### src/rtl/mult_ctrl_pkg.sv
// Shared types and constants for the shift-add multiplier controller.
// Provides the controller state encoding and the default iteration sizing.
package mult_ctrl_pkg;

  localparam int WIDTH_C_DEF = 4;
  localparam int N_ITER      = 2 ** WIDTH_C_DEF;

  typedef enum logic [1:0] {
    IDLE = 2'd0,
    LOAD = 2'd1,
    CALC = 2'd2,
    DONE = 2'd3
  } ctrl_state_t;

endpackage

### src/rtl/seq_mult_ctrl.sv
// Control FSM for the shift-add sequential multiplier: start -> load pulse
// -> one add_shift/shift command per cycle until count_check -> held done.
// Ports:
//   clk, reset (async, active-low)
//   start, result_ack         : host handshake in
//   ready, busy, done         : host status out (registered)
//   load                      : one-cycle operand load pulse (registered)
//   multiplier_lsb            : datapath multiplier bit 0
//   count_check               : iteration counter at terminal value
//   add_shift, shift          : iteration commands (Mealy on multiplier_lsb)
//   seq_error                 : sticky, counter at terminal value during LOAD
module seq_mult_ctrl
  import mult_ctrl_pkg::*;
#(
  parameter int WIDTH_C = WIDTH_C_DEF
) (
  input  logic clk,
  input  logic reset,
  input  logic start,
  output logic ready,
  input  logic multiplier_lsb,
  input  logic count_check,
  output logic load,
  output logic add_shift,
  output logic shift,
  output logic busy,
  output logic done,
  input  logic result_ack,
  output logic seq_error
);

  if (WIDTH_C < 1) begin : g_bad_width
    $error("seq_mult_ctrl: WIDTH_C must be >= 1");
  end

  ctrl_state_t r_state;
  ctrl_state_t w_next;

  logic r_load;
  logic r_busy;
  logic r_done;
  logic r_ready;
  logic r_seq_error;
  logic w_calc;

  always_comb begin
    w_next = r_state;
    unique case (r_state)
      IDLE: if (start) w_next = LOAD;
      LOAD: w_next = CALC;
      CALC: if (count_check) w_next = DONE;
      DONE: begin
        if (result_ack) w_next = start ? LOAD : IDLE;
      end
      default: w_next = IDLE;
    endcase
  end

  // Status outputs are registered from the next state so they are a pure
  // function of the state register with no input-to-output path.
  always_ff @(posedge clk or negedge reset) begin
    if (!reset) begin
      r_state     <= IDLE;
      r_load      <= 1'b0;
      r_busy      <= 1'b0;
      r_done      <= 1'b0;
      r_ready     <= 1'b1;
      r_seq_error <= 1'b0;
    end else begin
      r_state <= w_next;
      r_load  <= (w_next == LOAD);
      r_busy  <= (w_next == LOAD) || (w_next == CALC);
      r_done  <= (w_next == DONE);
      r_ready <= (w_next == IDLE) || (w_next == DONE);
      // A counter already at its terminal value before the first command
      // means datapath and counter are out of step.
      if (r_state == LOAD && count_check) r_seq_error <= 1'b1;
    end
  end

  assign w_calc    = (r_state == CALC);
  assign add_shift = w_calc & multiplier_lsb;
  assign shift     = w_calc & ~multiplier_lsb;

  assign load      = r_load;
  assign busy      = r_busy;
  assign done      = r_done;
  assign ready     = r_ready;
  assign seq_error = r_seq_error;

endmodule

### config.mk
export PLATFORM = ihp-sg13g2
export DESIGN_NAME = seq_mult_ctrl
export DESIGN_NICKNAME = d
export VERILOG_FILES = /design/src/rtl/mult_ctrl_pkg.sv /design/src/rtl/seq_mult_ctrl.sv
export SDC_FILE = /design/constraint.sdc
export NUM_CORES = 1
export LEC_CHECK = 0
export BUFFER_PORTS_ARGS = -buffer_cell sg13g2_buf_2
export CAP_MARGIN = 20
export CORE_AREA = 20 20 83 86
export CTS_BUF_LIST = sg13g2_buf_2 sg13g2_buf_4 sg13g2_buf_8
export DETAILED_ROUTE_END_ITERATION = 16
export DIE_AREA = 0 0 103 106
export GPL_TIMING_DRIVEN = 0
export HOLD_SLACK_MARGIN = 0.05
export SETUP_SLACK_MARGIN = 0.3
export SLEW_MARGIN = 20
export SYNTH_ARGS = -nofsm -noshare
export SYNTH_HDL_FRONTEND = slang
export SYNTH_SLANG_ARGS = --single-unit
### constraint.sdc
create_clock -name clk -period 1.06 [get_ports clk]
set_clock_uncertainty 0.1 [all_clocks]
set_input_delay 0.053 -clock clk [delete_from_list [all_inputs] [get_ports clk]]
set_output_delay 0.053 -clock clk [all_outputs]
set_load 0.01 [all_outputs]
### ihp-sg13g2_excerpts/config.mk
# From ihp-sg13g2/config.mk (excerpt)
# A value set with ?= is a default, which the design's own settings replace.
export DONT_USE_CELLS += \
sg13g2_lgcp_1 \
sg13g2_sighold \
sg13g2_slgcp_1 \
sg13g2_dfrbp_2
export IO_PLACER_V ?= Metal2
export IO_PLACER_H ?= Metal3
export CORE_MARGIN ?= 17.5
export PLACE_DENSITY ?= 0.65
export MIN_ROUTING_LAYER    ?= Metal2
export MAX_ROUTING_LAYER    ?= Metal5
### ihp-sg13g2_excerpts/tech.lef
# From ihp-sg13g2/lef/sg13g2_tech.lef (excerpt)
LAYER Metal1
  TYPE ROUTING ;
  DIRECTION HORIZONTAL ;
  PITCH 0.42 ;
  WIDTH 0.16 ;
END Metal1
LAYER Metal2
  TYPE ROUTING ;
  DIRECTION VERTICAL ;
  PITCH 0.48 ;
  WIDTH 0.20 ;
END Metal2
LAYER Metal3
  TYPE ROUTING ;
  DIRECTION HORIZONTAL ;
  PITCH 0.42 ;
  WIDTH 0.20 ;
END Metal3
LAYER Metal4
  TYPE ROUTING ;
  DIRECTION VERTICAL ;
  PITCH 0.48 ;
  WIDTH 0.20 ;
END Metal4
LAYER Metal5
  TYPE ROUTING ;
  DIRECTION HORIZONTAL ;
  PITCH 0.42 ;
  WIDTH 0.20 ;
END Metal5
# From ihp-sg13g2/lef/sg13g2_stdcell.lef (excerpt)
SITE CoreSite
  CLASS CORE ;
  SIZE 0.48 BY 3.78 ;
END CoreSite
### ihp-sg13g2_excerpts/setRC.tcl
# From ihp-sg13g2/setRC.tcl (excerpt)
# Resistance in kohm and capacitance in pF, per um of wire. Final timing uses extracted values instead.
set_layer_rc -layer Metal2 -resistance 2.53519E-03 -capacitance 1.69121E-04
set_layer_rc -layer Metal3 -resistance 1.54329E-03 -capacitance 1.82832E-04
set_layer_rc -layer Metal4 -resistance 6.31424E-04 -capacitance 1.66454E-04
set_layer_rc -layer Metal5 -resistance 6.84051E-04 -capacitance 8.57431E-05
set_wire_rc -signal -resistance 2.07259E-03 -capacitance 1.73072E-04
set_wire_rc -clock -resistance 2.48603E-03 -capacitance 1.44812E-04
### ihp-sg13g2_excerpts/cells.lib
/* Parts of the Liberty data used for synthesis and timing (excerpt, values as in the source).
   Cells: for some kinds of gate, the type with the most instances after synthesis of run 1. Some
   cells of the worst setup path after layout of run 1 are included. Delay tables are given for some
   arcs of that path, cut to the rows and columns near its slews and loads. Where several tables fit
   an arc's edges, the slowest sets its delay; tables that set no delay on this path are left out.
   The other tables are samples, cut to their first index points. Other cells, attributes and tables
   are omitted. */
/* ihp-sg13g2/lib/sg13g2_stdcell_typ_1p20V_25C.lib */
library (sg13g2_stdcell_typ_1p20V_25C) {
  delay_model : table_lookup;
  capacitive_load_unit (1,pf);
  leakage_power_unit : "1pW";
  time_unit : "1ns";
  voltage_unit : "1V";
  nom_temperature : 25;
  nom_voltage : 1.2;
  operating_conditions (sg13g2_stdcell_typ_1p20V_25C) {
    process : 1;
    temperature : 25;
    voltage : 1.2;
  }
  power_lut_template (POWER_7x7ds1) {
    variable_1 : input_transition_time;
    variable_2 : total_output_net_capacitance;
  }
  lu_table_template (TIMING_DELAY_7x7ds1) {
    variable_1 : input_net_transition;
    variable_2 : total_output_net_capacitance;
  }
  power_lut_template (passive_POWER_7x1ds1) {
    variable_1 : input_transition_time;
  }
  cell (sg13g2_a21o_1) {
    area : 12.7008;
    pin (X) {
      direction : "output";
      function : "((A1*A2)+B1)";
      max_capacitance : 0.3;
      timing () {
        related_pin : "B1";
        timing_sense : positive_unate;
        timing_type : combinational;
        when : "(A1 * !A2)";
        cell_rise (TIMING_DELAY_7x7ds1) {
          index_1 ("0.0966, 0.174");
          index_2 ("0.001, 0.0234");
          values ( \
            "0.0869486, 0.154797", \
            "0.1082, 0.178382" \
          );
        }
      }
    }
    pin (A1) {
      direction : "input";
      capacitance : 0.00271758;
    }
    pin (A2) {
      direction : "input";
      capacitance : 0.00280734;
    }
    pin (B1) {
      direction : "input";
      capacitance : 0.00263163;
    }
  }
  cell (sg13g2_dfrbpq_1) {
    area : 48.9888;
    cell_leakage_power : 510.516;
    pin (Q) {
      direction : "output";
      function : "IQ";
      max_capacitance : 0.3;
    }
    pin (CLK) {
      direction : "input";
      capacitance : 0.00276968;
      internal_power () {
        rise_power (passive_POWER_7x1ds1) {
          index_1 ("0.0186, 0.0966");
          values ( \
            "0.0110468, 0.0106605" \
          );
        }
      }
    }
    pin (D) {
      direction : "input";
      capacitance : 0.00141962;
    }
    pin (RESET_B) {
      direction : "input";
      capacitance : 0.00508666;
    }
    ff (IQ,IQN) {
      clear : "RESET_B'";
      clocked_on : "CLK";
      next_state : "D";
    }
  }
  cell (sg13g2_dfrbpq_2) {
    area : 50.8032;
    pin (Q) {
      direction : "output";
      function : "IQ";
      max_capacitance : 0.6;
      timing () {
        related_pin : "CLK";
        timing_sense : non_unate;
        timing_type : rising_edge;
        cell_fall (TIMING_DELAY_7x7ds1) {
          index_1 ("0.0186, 0.0966, 0.174");
          index_2 ("0.001, 0.0468");
          values ( \
            "0.166796, 0.229169", \
            "0.204373, 0.266674", \
            "0.229688, 0.291984" \
          );
        }
      }
    }
    pin (CLK) {
      direction : "input";
      capacitance : 0.00277906;
    }
    pin (D) {
      direction : "input";
      capacitance : 0.00142328;
    }
    pin (RESET_B) {
      direction : "input";
      capacitance : 0.00513072;
    }
    ff (IQ,IQN) {
      clear : "RESET_B'";
      clocked_on : "CLK";
      next_state : "D";
    }
  }
  cell (sg13g2_inv_1) {
    area : 5.4432;
    cell_leakage_power : 63.0032;
    pin (Y) {
      direction : "output";
      function : "!(A)";
      max_capacitance : 0.3;
    }
    pin (A) {
      direction : "input";
      capacitance : 0.00286745;
    }
  }
  cell (sg13g2_nand2b_2) {
    area : 14.5152;
    pin (Y) {
      direction : "output";
      function : "!(!A_N*B)";
      max_capacitance : 0.6;
      timing () {
        related_pin : "A_N";
        timing_sense : positive_unate;
        timing_type : combinational;
        cell_fall (TIMING_DELAY_7x7ds1) {
          index_1 ("0.0186, 0.0966");
          index_2 ("0.001, 0.0468, 0.078");
          values ( \
            "0.0842136, 0.188233, 0.254974", \
            "0.122387, 0.226631, 0.293458" \
          );
        }
      }
    }
    pin (A_N) {
      direction : "input";
      capacitance : 0.00219968;
    }
    pin (B) {
      direction : "input";
      capacitance : 0.00561566;
    }
  }
  cell (sg13g2_o21ai_1) {
    area : 9.072;
    cell_leakage_power : 126.64;
    pin (Y) {
      direction : "output";
      function : "!((A1+A2)*B1)";
      max_capacitance : 0.3;
      timing () {
        related_pin : "A2";
        timing_sense : negative_unate;
        timing_type : combinational;
        cell_rise (TIMING_DELAY_7x7ds1) {
          index_1 ("0.0186, 0.0966");
          index_2 ("0.001, 0.0234");
          values ( \
            "0.0584838, 0.216364", \
            "0.0878974, 0.251992" \
          );
        }
      }
      internal_power () {
        related_pin : "B1";
        rise_power (POWER_7x7ds1) {
          index_1 ("0.0186, 0.0966");
          index_2 ("0.001, 0.0234, 0.039");
          values ( \
            "0.00172614, 0.00224959, 0.00224182", \
            "0.00156982, 0.00200902, 0.00204874" \
          );
        }
      }
    }
    pin (A1) {
      direction : "input";
      capacitance : 0.00337155;
    }
    pin (A2) {
      direction : "input";
      capacitance : 0.0033406;
    }
    pin (B1) {
      direction : "input";
      capacitance : 0.00320963;
    }
  }
}
======== Word level (Yosys, flattened, before mapping) ========
Cells that the tools add are included.
word-level totals
  register bits ........................... 7
  bits of input ports ..................... 6
  output and inout bits ................... 7
  word-level logic and storage cells ...... 25
cells by class
  eq/ne operators ......................... 6
  multiplexer cells ....................... 5
  bitwise logic cells ..................... 3
  reductions and logical operators ........ 5
operators by type and width
  kind                  number
  $eq A2 B2 Y1 const B  4
  $pmux W2 S4           1
  $mux W2               3
  $eq A2 B1 Y1 const B  2
  $logic_not A2 Y1      2
  $and A1 B1 Y1         2
  $logic_or A1 B1 Y1    2
  $logic_and A1 B1 Y1   1
  $mux W1               1
  $not A1 Y1            1

======== Depth between registers and ports, before layout ========
Gate-level depths: netlist of run 1.
  depth after elaboration ................. 5
  mapped depth ............................ 3
  mapped depth without buffers ............ 3

======== Worst setup path after synthesis of run 1 ========
OpenSTA, ideal clock, no wires.
  path kind ............................... reg2reg
  from .................................... register r_state[0]
  to ...................................... register r_busy (netlist: busy)
  setup time .............................. 0.117 ns
  data arrival time ....................... 0.539 ns
  required time ........................... 0.843 ns
  setup slack ............................. 0.304 ns
  cell stages (with the launch flop) ...... 4
  buffers on the path ..................... 0
  period minus slack after synthesis ...... 0.756 ns
  cell sequence ........................... dfrbpq_1 -> nand2b_2 -> o21ai_1 -> a21o_1
between the ends
  longest elaborated chain between the ends .. 4
  elaborated cells between the ends (all ways) .. 11
  classes of those cells .................. eq/ne (5); mux (4); reduce/logical (2)
RTL lines
  item                                                 line                 source
  start, declared                                      seq_mult_ctrl.sv:36  ctrl_state_t r_state;
  start signal, assigned                               seq_mult_ctrl.sv:70  r_state <= w_next;
  $eq A2 B2 Y1 (tied with other cells)                 seq_mult_ctrl.sv:48  unique case (r_state)
  $pmux W2 S4 (*)                                      seq_mult_ctrl.sv:48
  $eq A2 B1 Y1 / $eq A2 B2 Y1 (equally long branches)  seq_mult_ctrl.sv:72  r_busy <= (w_next == LOAD) || (w_next == CALC);
  $logic_or A1 B1 Y1 (*)                               seq_mult_ctrl.sv:72
  end signal, assigned                                 seq_mult_ctrl.sv:72
  end, declared                                        seq_mult_ctrl.sv:40  logic r_busy;
Mark *: on every way between the ends. The rest lies on a longest branch, timed or not.
A chain may end at the register's enable or synchronous reset.

======== Worst setup path in the final report of run 1 ========
  from .................................... register r_state[0]
  to ...................................... register r_ready (netlist: ready)
between the ends
  longest elaborated chain between the ends .. 4
  elaborated cells between the ends (all ways) .. 11
  classes of those cells .................. eq/ne (4); mux (4); reduce/logical (3)
RTL lines
  item                                                     line                 source
  $eq A2 B2 Y1 (tied with other cells)                     seq_mult_ctrl.sv:48
  $pmux W2 S4 (*)                                          seq_mult_ctrl.sv:48
  $eq A2 B2 Y1 / $logic_not A2 Y1 (equally long branches)  seq_mult_ctrl.sv:74  r_ready <= (w_next == IDLE) || (w_next == DONE);
  $logic_or A1 B1 Y1 (*)                                   seq_mult_ctrl.sv:74
  end signal, assigned                                     seq_mult_ctrl.sv:74
  end, declared                                            seq_mult_ctrl.sv:42  logic r_ready;
Marks and branches as above.

======== Cells and area after synthesis of run 1, for the excerpt's cell types ========
cells by type
  cell                          number  area of all instances (µm²)
  dfrbpq_1                      7       342.9
  o21ai_1                       5       45.4
  inv_1                         5       27.2
  a21o_1                        2       25.4
  nand2b_2                      1       14.5
  types not in the excerpt (8)  11      110.7
  total                         31      566.1

======== Cell delays on the worst setup path of the routed design of run 1 ========
Loads are pin plus wire capacitance. Wire resistance can move a delay away from a plain table lookup.
start of the path
  path kind ............................... reg2reg
  clock arrival at the launching flip-flop .. 0.1498 ns
arc by arc
  cell      arc     transitions  input wire delay (ns)  slew at the input (ns)  fanout  load (pF)  cell delay (ns)  output arrival (ns)
  dfrbpq_2  CLK->Q  rise->fall   0.0000                 0.0466                  3       0.0203     0.2064           0.3562
  nand2b_2  A_N->Y  fall->fall   0.0003                 0.0438                  4       0.0204     0.1405           0.4971
  o21ai_1   A2->Y   fall->rise   0.0001                 0.0728                  2       0.0070     0.1221           0.6192
  a21o_1    B1->X   rise->rise   0.0001                 0.1069                  1       0.0062     0.1056           0.7249
end of the path
  data arrival time ....................... 0.7250 ns
  required time ........................... 0.9945 ns
  setup slack ............................. 0.2696 ns

==> out/results.ini, run 1 <==
[layout]
design_area_um2 = 831
area_delta_synth_final_pct = 46.8
final_nets = 61
fin_cells = 54
seq_area_um2 = 347
diodes = 0
n_fill_cell = 276
drive_gt1_frac = 0.444
multi_input_area_um2 = 203

[sta]
slew_viol_final = 0
min_period_ps = 790
setup_viol = 0
tns_ps = 0
drv_fanout = 0
hold_viol_final = 0
fmax_mhz = 1270
worstMarginPinSlew_ps = 107
rsz0062_at_grt = yes
slew_headroom = 0.957
setup_ws_ps = 270
fin_crit_sh = 0.746

[synthesis]
netlist_instances = 31
syn_area_um2 = 566
synth_cell_types = 13
synth_area_per_cell_um2 = 18.3
yosysWarnings = 1
synth_common_cells = 7 x dfrbpq_1, 5 x inv_1, 5 x o21ai_1
synthesis.nets = 37
yosysTopAreaCellShare = 0.606
synth_ff_type = dfrbpq_1
synth-seq-area-share = 0.606
synth_area_leaders = dfrbpq_1 61%, o21ai_1 8.0%, inv_1 4.8%
synth.most_common_cell = dfrbpq_1
synth_seq_cells = 7
synth_top_area_cell = dfrbpq_1

[power_and_ir_drop]
p_total_mw = 1.03
p_per_area_nw_per_um2 = 1240
vdd_ir_drop_max_v = 0.00361
power_leakage_nw = 187

[place]
dp_cells = 44
gp_congestion = 0.502
dp_slack_ps = 195
placed_area_um2 = 682
port_buffers = 12

[critical_path]
cp_data_arrival_time_ps = 720
cp-start-kind = flip-flop
reg2reg_setup_slack_ps = 270
crit_slowest_cell = dfrbpq_2
crit_type = flip-flop to flip-flop
required_ps = 990
cp_max_fo = 4
path_cells = nand2b_2 > o21ai_1 > a21o_1
slowest_delay_ps = 210
endpoint_kind = flip-flop

[floorplan]
dieArea_um2 = 10900
tap_cells = 0
rows = 16
die_y_um = 106
initial_core_util = 0.150
die_w_um = 103
num_io_pins = 13
core_area_um2 = 3770

[global_routing]
grt_max_degree = 8
grt_pass1_vias = 295
antenna_found_initial = 0
grt.total_usage = 0.0159
grt_pass1_wl_um = 1790
overflow = 0

[route]
wire_per_inst_um = 22.5
dr.pass1.iters = 4
vias_per_cell = 5.09
drtIter0Drc = 12
postRouteAntennaNets = 0
drc = 0
wirelength_um = 1220
via_count = 275

[cts]
cts.clk_slew.worst_paths_ps = 50
cts-root-buf = buf_2
cts_tree = built
cts_buffers = 3
ctsHtreeMaxLevel = 1
clockBufferDepth = 2
cts.sinks = 7
clk_latency_ps = 150

[job]
max_cap_violations = 0

[worst_hold_path]
hold_class = primary input to flip-flop

[outcome]
status = completed

-- path summary, 6_finish.rpt --
path / start / to / cells past startpoint
min reg2reg: seq_error / seq_error / 1
min: result_ack / r_state[1] / 4
max reg2reg: r_state[0] / ready / 3
max: r_state[0] / ready / 3
max in group asynchronous: reset / done / 2
min in group asynchronous: reset / ready / 2
-- what timing repair did --
action / in CTS / in global routing
pin swaps: 0 / 1
setup endpoints to repair: 7 / 8
endpoints found under the hold margin: 10 / 0
setup buffers: 3 / 0
resized for setup: 6 / 1
hold buffers: 3 / 0
-- placed cells by master (no fill, tap or decap) --
master and count:
nand2b_1 2, buf_8 2, dfrbpq_2 2, nand3b_1 1
buf_1 1, or2_1 1, nand2b_2 1, and2_1 2
buf_2 16, nor2_2 2, mux2_2 1, inv_1 6
a21oi_1 1, a21o_1 2, dlygate4sd3_1 3, o21ai_1 5
nand3_1 1, dfrbpq_1 5
-- registers in the layout, indices dropped and copies added, names as in the netlist --
name and count:
r_state 2, busy 1, done 1, load 1, ready 1, seq_error 1
-- worst max-delay path, delay by kind of cell (launching register included) --
family | cells | cell delay [ps]
AO/OA/AOI/OAI | 2 | 230
AND/OR/NAND/NOR | 1 | 140
flip-flops | 1 | 210
-- cell families after synthesis --
| kind of cell | count (synthesis) | share of synthesized area |
|---|---|---|
| AO/OA/AOI/OAI | 8 | 0.141 |
| buffers and inverters | 5 | 0.0481 |
| flip-flops | 7 | 0.606 |
| multiplexers | 1 | 0.0353 |
| AND/OR/NAND/NOR | 10 | 0.170 |
-- metrics by stage --
| stage | hold slack, ps | util |
|---|---|---|
| after CTS | 51.4 | 0.216 |
| after detailed placement | 142 | 0.181 |
| after floorplan | 39.5 | - |
| after global placement | 141 | 0.179 |
| after global routing | 64.4 | 0.220 |
| final | 54.3 | 0.220 |
-- final cells by class --
type	instances	area share
clock inverter	1	0.00655
inverter	5	0.0328
multi-input combinational	19	0.245
sequential	7	0.417
timing repair buffer	19	0.266
clock buffer	3	0.0328
-- layer usage --
metal / track usage / wire, um
Metal5: 0 / 0
Metal4: 0 / 6
Metal3: 0.0303 / 654
Metal2: 0.0336 / 555
-- power breakdown --
part | switching (mW) | internal, mW
Sequential | 0.0324 | 0.501
Combinational | 0.160 | 0.221
Clock | 0.0600 | 0.0586
Total | 0.253 | 0.782
Note: power is estimated with default switching activity, not from simulation.
==> inputs of run 2 (changes only) <==
- clock period: 1.06 -> 0.8 ns (I/O delays scaled with it)
==> run 2 against run 1 <==
The flow now finishes with violations (hold timing). Cell area increased by 0.44%. Total power increased by 39%. Combinational power increased by 52%. Die area unchanged. Final cell count increased by 3.7%. Sequential share of layout area decreased by 0.18 points.
==> out/results.ini, run 2 (synthesis results as in run 1) <==
[sta]
slew_headroom = 0.953  ; was 0.957
hold_viol_final = 2  ; was 0
fmax_mhz = 1260  ; was 1270 MHz
drv_fanout = 0  ; unchanged
setup_viol = 0  ; unchanged
slew_viol_final = 0  ; unchanged
hold_ws_ps = -18.8  ; was 54.3 ps
worstMarginPinSlew_ps = 119  ; was 107 ps
min_period_ps = 792  ; was 790 ps
rsz0062_at_grt = yes  ; unchanged
tns_ps = 0  ; unchanged
fin_crit_sh = 0.990  ; was 0.746

[cts]
cts_buffers = 3  ; unchanged
clockBufferDepth = 2  ; unchanged
cts.sinks = 7  ; unchanged
cts_tree = built  ; unchanged
cts.clk_slew.worst_paths_ps = 40  ; was 50 ps
cts-root-buf = buf_2  ; unchanged
ctsHtreeMaxLevel = 1  ; unchanged
clk_latency_ps = 150  ; about the same

[worst_hold_path]
hold_class = primary input to flip-flop  ; unchanged

[route]
wirelength_um = 1150  ; was 1220 um
dr.pass1.iters = 2  ; was 4
wire_per_inst_um = 20.5  ; was 22.5 um
postRouteAntennaNets = 0  ; unchanged
vias_per_cell = 4.91  ; was 5.09
via_count = 275  ; unchanged
drtIter0Drc = 10  ; was 12
drc = 0  ; unchanged

[place]
dp_cells = 44  ; unchanged
port_buffers = 12  ; unchanged
dp_hpwl_um = 794
gp_congestion = 0.522  ; was 0.502

[floorplan]
dieArea_um2 = 10900  ; unchanged
num_io_pins = 13  ; unchanged
core_area_um2 = 3770  ; unchanged
rows = 16  ; unchanged
die_y_um = 106  ; unchanged
tap_cells = 0  ; unchanged
initial_core_util = 0.150  ; unchanged
die_w_um = 103  ; unchanged

[global_routing]
grt.total_usage = 0.0166  ; was 0.0159
antenna_found_initial = 0  ; unchanged
overflow = 0  ; unchanged
grt_pass1_vias = 311  ; was 295
grt_pass1_wl_um = 1820  ; was 1790 um
grt_max_degree = 8  ; unchanged

[layout]
diodes = 0  ; unchanged
layout_common_cells = 16 x buf_2, 6 x inv_1, 5 x o21ai_1, 5 x dfrbpq_1, 5 x buf_1  ; was 16 x buf_2, 6 x inv_1, 5 x o21ai_1, 5 x dfrbpq_1, 3 x dlygate4sd3_1
n_fill_cell = 283  ; was 276
largest_register_ffs = 2  ; unchanged
final_common_cell = buf_2  ; unchanged
seq_area_um2 = 347  ; unchanged
multi_input_area_um2 = 203  ; unchanged
final_nets = 63  ; was 61
drive_gt1_frac = 0.446  ; was 0.444
largest_register = r_state  ; unchanged
area_delta_synth_final_pct = 47.4  ; was 46.8%
fin_cells = 56  ; was 54

[critical_path]
path_cells = buf_8 > nand2b_2 > o21ai_1 > a21o_1  ; was nand2b_2 > o21ai_1 > a21o_1
cp_max_fo = 7  ; was 4
cp_data_arrival_time_ps = 730  ; was 720 ps
crit_type = flip-flop to flip-flop  ; unchanged
cp-start-kind = flip-flop  ; unchanged
crit_slowest_cell = dfrbpq_2  ; unchanged
crit_buf_inv = 1  ; was 0
cp_top_family = compound AO/OA/AOI/OAI gates  ; unchanged
slowest_delay_ps = 200  ; was 210 ps
required_ps = 730  ; was 990 ps
endpoint_kind = flip-flop  ; unchanged

[power_and_ir_drop]
p_per_area_nw_per_um2 = 1720  ; was 1240 nW/um2
p_total_mw = 1.44  ; was 1.03 mW
power_leakage_nw = 186  ; was 187 nW
vdd_ir_drop_max_v = 0.00255  ; was 0.00361 V

[job]
max_cap_violations = 0  ; unchanged

[outcome]
status = complete, but fails checks  ; was completed
violations = hold timing

run 2: path summary, 6_finish.rpt:
check / from / end / slack (ps) / cells after the start
worst min-delay path: start / load / -20 / 2
worst max-delay path: r_state[1] / busy / 8 / 4
worst max register to register: r_state[1] / busy / 8 / 4
worst min register to register: seq_error / seq_error / 250 / 2
min in group asynchronous: reset / r_state[1] / 30 / 1
max in group asynchronous: reset / busy / 550 / 1
run 2: routing by layer:
metal   wire, um  track usage  up-vias
Metal5         0            0        -
Metal4         5            0        0
Metal3       646       0.0323        2
Metal2       496       0.0340      118
Metal1         -            -      155
run 2: final cells by class:
class / instances / share of cell area
clock buffer: 3 / 0.0326
clock inverter: 1 / 0.00652
inverter: 5 / 0.0326
multi-input combinational: 19 / 0.243
sequential: 7 / 0.415
timing repair buffer: 21 / 0.270
run 2: timing repair:
| item | in CTS | in global routing |
|---|---|---|
| endpoints found under the setup margin | 14 | 14 |
| gates resized for setup | 5 | 3 |
| pin swaps | 2 | 1 |
| hold endpoints to repair | 11 | 10 |
| setup buffers | 6 | 2 |
run 2: power by group:
part           switching, mW  internal [mW]  total [mW]
combinational          0.228          0.352       0.580
sequential            0.0376          0.665       0.702
clock                 0.0762         0.0776       0.154
run 2: stage by stage:
stage | instance area [um2] | setup slack, ps | hold slack [ps] | utilization
2_1_floorplan | 570 | 69.7 | 17.6 | -
3_3_place_gp | 679 | 15.7 | 132 | 0.180
3_5_place_dp | 686 | -74.8 | 135 | 0.182
4_1_cts | 811 | 11.2 | -25.5 | 0.215
5_1_grt | 835 | -35.5 | -27.4 | 0.221
6_report | 835 | 7.70 | -18.8 | 0.221
==> inputs of run 3 (changes only) <==
==> constraint.sdc (replaced) <==
create_clock -name clk -period 0.8 [get_ports clk]
set_clock_uncertainty 0.1 [all_clocks]
set_input_delay 0.08 -clock clk [delete_from_list [all_inputs] [get_ports clk]]
set_output_delay 0.08 -clock clk [all_outputs]
set_load 0.01 [all_outputs]
==> run 3 against run 2 <==
The flow finishes with violations (setup timing). Worst setup slack lost 20 ps. Clock power about the same. Critical endpoint is now shift. Die area unchanged. Flip-flop and latch count stayed put. Hold slack gained 35 ps. Sequential share of layout area grew 0.73 points. First-iteration DRC count grew 70%. Non-clock buffer count shrank 2. Sequential power barely moved. Total power shrank 1.6%.
==> out/results.ini, run 3 (synthesis results as in run 1) <==
[cts]
ctsHtreeMaxLevel = 1  ; unchanged
cts_tree = built  ; unchanged
clockBufferDepth = 2  ; unchanged
cts-root-buf = buf_2  ; unchanged
clk_latency_ps = 150  ; about the same
cts.clk_slew.worst_paths_ps = 40  ; about the same
cts_buffers = 3  ; unchanged
cts.sinks = 7  ; unchanged

[route]
wirelength_um = 1090  ; was 1150 um
drc = 0  ; unchanged
dr.pass1.iters = 2  ; unchanged
postRouteAntennaNets = 0  ; unchanged
drtIter0Drc = 17  ; was 10
vias_per_cell = 4.93  ; was 4.91
via_count = 266  ; was 275
wire_per_inst_um = 20.1  ; was 20.5 um

[critical_path]
cp-start-kind = flip-flop  ; unchanged
crit_type = flip-flop to output pin  ; was flip-flop to flip-flop
cp_max_fo = 5  ; was 7
slowest_delay_ps = 200  ; about the same
crit_start = r_state[1]  ; unchanged
cp_top_family = flip-flops  ; was compound AO/OA/AOI/OAI gates
path_cells = buf_8 > nand2b_2 > nor2_2 > buf_2  ; was buf_8 > nand2b_2 > o21ai_1 > a21o_1
endpoint_kind = output pin  ; was flip-flop
worstRegToRegCells = 5  ; was 4
crit_slowest_cell = dfrbpq_2  ; unchanged
reg2reg_setup_slack_ps = 0  ; was 8 ps
crit_buf_inv = 2  ; was 1
cp_data_arrival_time_ps = 630  ; was 730 ps
cp_num_cells = 4  ; unchanged
rr_endpoint = load  ; was busy
required_ps = 620  ; was 730 ps
worstReg2RegStart = r_state[1]  ; unchanged
crit_end = shift  ; was busy

[floorplan]
tap_cells = 0  ; unchanged
die_y_um = 106  ; unchanged
dieArea_um2 = 10900  ; unchanged
num_io_pins = 13  ; unchanged
core_area_um2 = 3770  ; unchanged
rows = 16  ; unchanged
initial_core_util = 0.150  ; unchanged
die_w_um = 103  ; unchanged

[layout]
n_fill_cell = 280  ; was 283
design_area_um2 = 820  ; was 835 um2
largest_register = r_state  ; unchanged
fin_cells = 54  ; was 56
final_util = 0.217  ; was 0.221
drive_gt1_frac = 0.463  ; was 0.446
seq_area_um2 = 347  ; unchanged
final_nets = 61  ; was 63
layout_common_cells = 16 x buf_2, 6 x inv_1, 5 x o21ai_1, 5 x dfrbpq_1  ; was 16 x buf_2, 6 x inv_1, 5 x o21ai_1, 5 x dfrbpq_1, 5 x buf_1
final_common_cell = buf_2  ; unchanged
area_delta_synth_final_pct = 44.9  ; was 47.4%
diodes = 0  ; unchanged
largest_register_ffs = 2  ; unchanged
multi_input_area_um2 = 203  ; unchanged

[sta]
worstMarginPinSlew_ps = 116  ; was 119 ps
drv_fanout = 0  ; unchanged
setup_viol = 2  ; was 0
min_period_ps = 812  ; was 792 ps
setup_ws_ps = -11.8  ; was 7.70 ps
fin_crit_sh = 1.01  ; was 0.990
rsz0062_at_grt = yes  ; unchanged
slew_headroom = 0.954  ; was 0.953
slew_viol_final = 0  ; unchanged
hold_viol_final = 0  ; was 2
hold_ws_ps = 16.6  ; was -18.8 ps
tns_ps = -21.9  ; was 0 ps
fmax_mhz = 1230  ; was 1260 MHz

[global_routing]
antenna_found_initial = 0  ; unchanged
grt.total_usage = 0.0159  ; was 0.0166
grt_pass1_vias = 311  ; unchanged
grt_max_degree = 8  ; unchanged
overflow = 0  ; unchanged
grt_pass1_wl_um = 1740  ; was 1820 um

[outcome]
status = complete, but fails checks  ; unchanged
violations = setup timing  ; was hold timing

[worst_hold_path]
hold_class = primary input to flip-flop  ; unchanged

[place]
port_buffers = 12  ; unchanged
dp_hpwl_um = 794  ; unchanged
dp_slack_ps = -74.8  ; unchanged
gp_congestion = 0.522  ; unchanged
dp_cells = 44  ; unchanged
placed_area_um2 = 686  ; unchanged

[power_and_ir_drop]
vdd_ir_drop_max_v = 0.00229  ; was 0.00255 V
power_leakage_nw = 187  ; was 186 nW
p_per_area_nw_per_um2 = 1720  ; about the same
p_total_mw = 1.41  ; was 1.44 mW

[job]
max_cap_violations = 0  ; unchanged

## run 3: repair_timing
item,in CTS,in global routing
endpoints found under the hold margin,3,2
resized for setup,9,0
cloned,0,0
pin swaps,3,1
setup buffers,5,1
setup endpoints to repair,14,14
## run 3: layout make-up
| type | instances | share of cell area |
|---|---|---|
| sequential | 7 | 0.423 |
| multi-input combinational | 19 | 0.248 |
| clock inverter | 1 | 0.00664 |
| timing repair buffer | 19 | 0.257 |
| clock buffer | 3 | 0.0332 |
| inverter | 5 | 0.0332 |
## run 3: worst min path at each step
stage	depth (start not counted)	to	startpoint	slack, ps
floorplan	1	load	start	70
global placement	2	load	start	170
detailed placement	1	seq_error	seq_error	170
CTS	2	load	start	10
global route	2	load	start	10
finish	2	load	start	20
## run 3: worst register-to-register path: cells and delay by family, from the launching register on
family | cells | stage delay, ps
buffers and inverters | 2 | 160
flip-flops | 1 | 200
AND/OR/NAND/NOR | 2 | 180
AO/OA/AOI/OAI | 1 | 60
## run 3: power breakdown
part,total [mW],internal [mW],switching [mW]
Combinational,0.559,0.338,0.220
Sequential,0.700,0.665,0.0354
Clock,0.154,0.0776,0.0764
Total,1.41,1.08,0.332
## run 3: routing by layer
layer	track usage	wire (um)	part of all wire	vias up
Metal5	0	0	0	-
Metal4	0	5	0.0046	0
Metal3	0.0323	647	0.60	2
Metal2	0.0308	434	0.40	113
Metal1	-	-	-	151
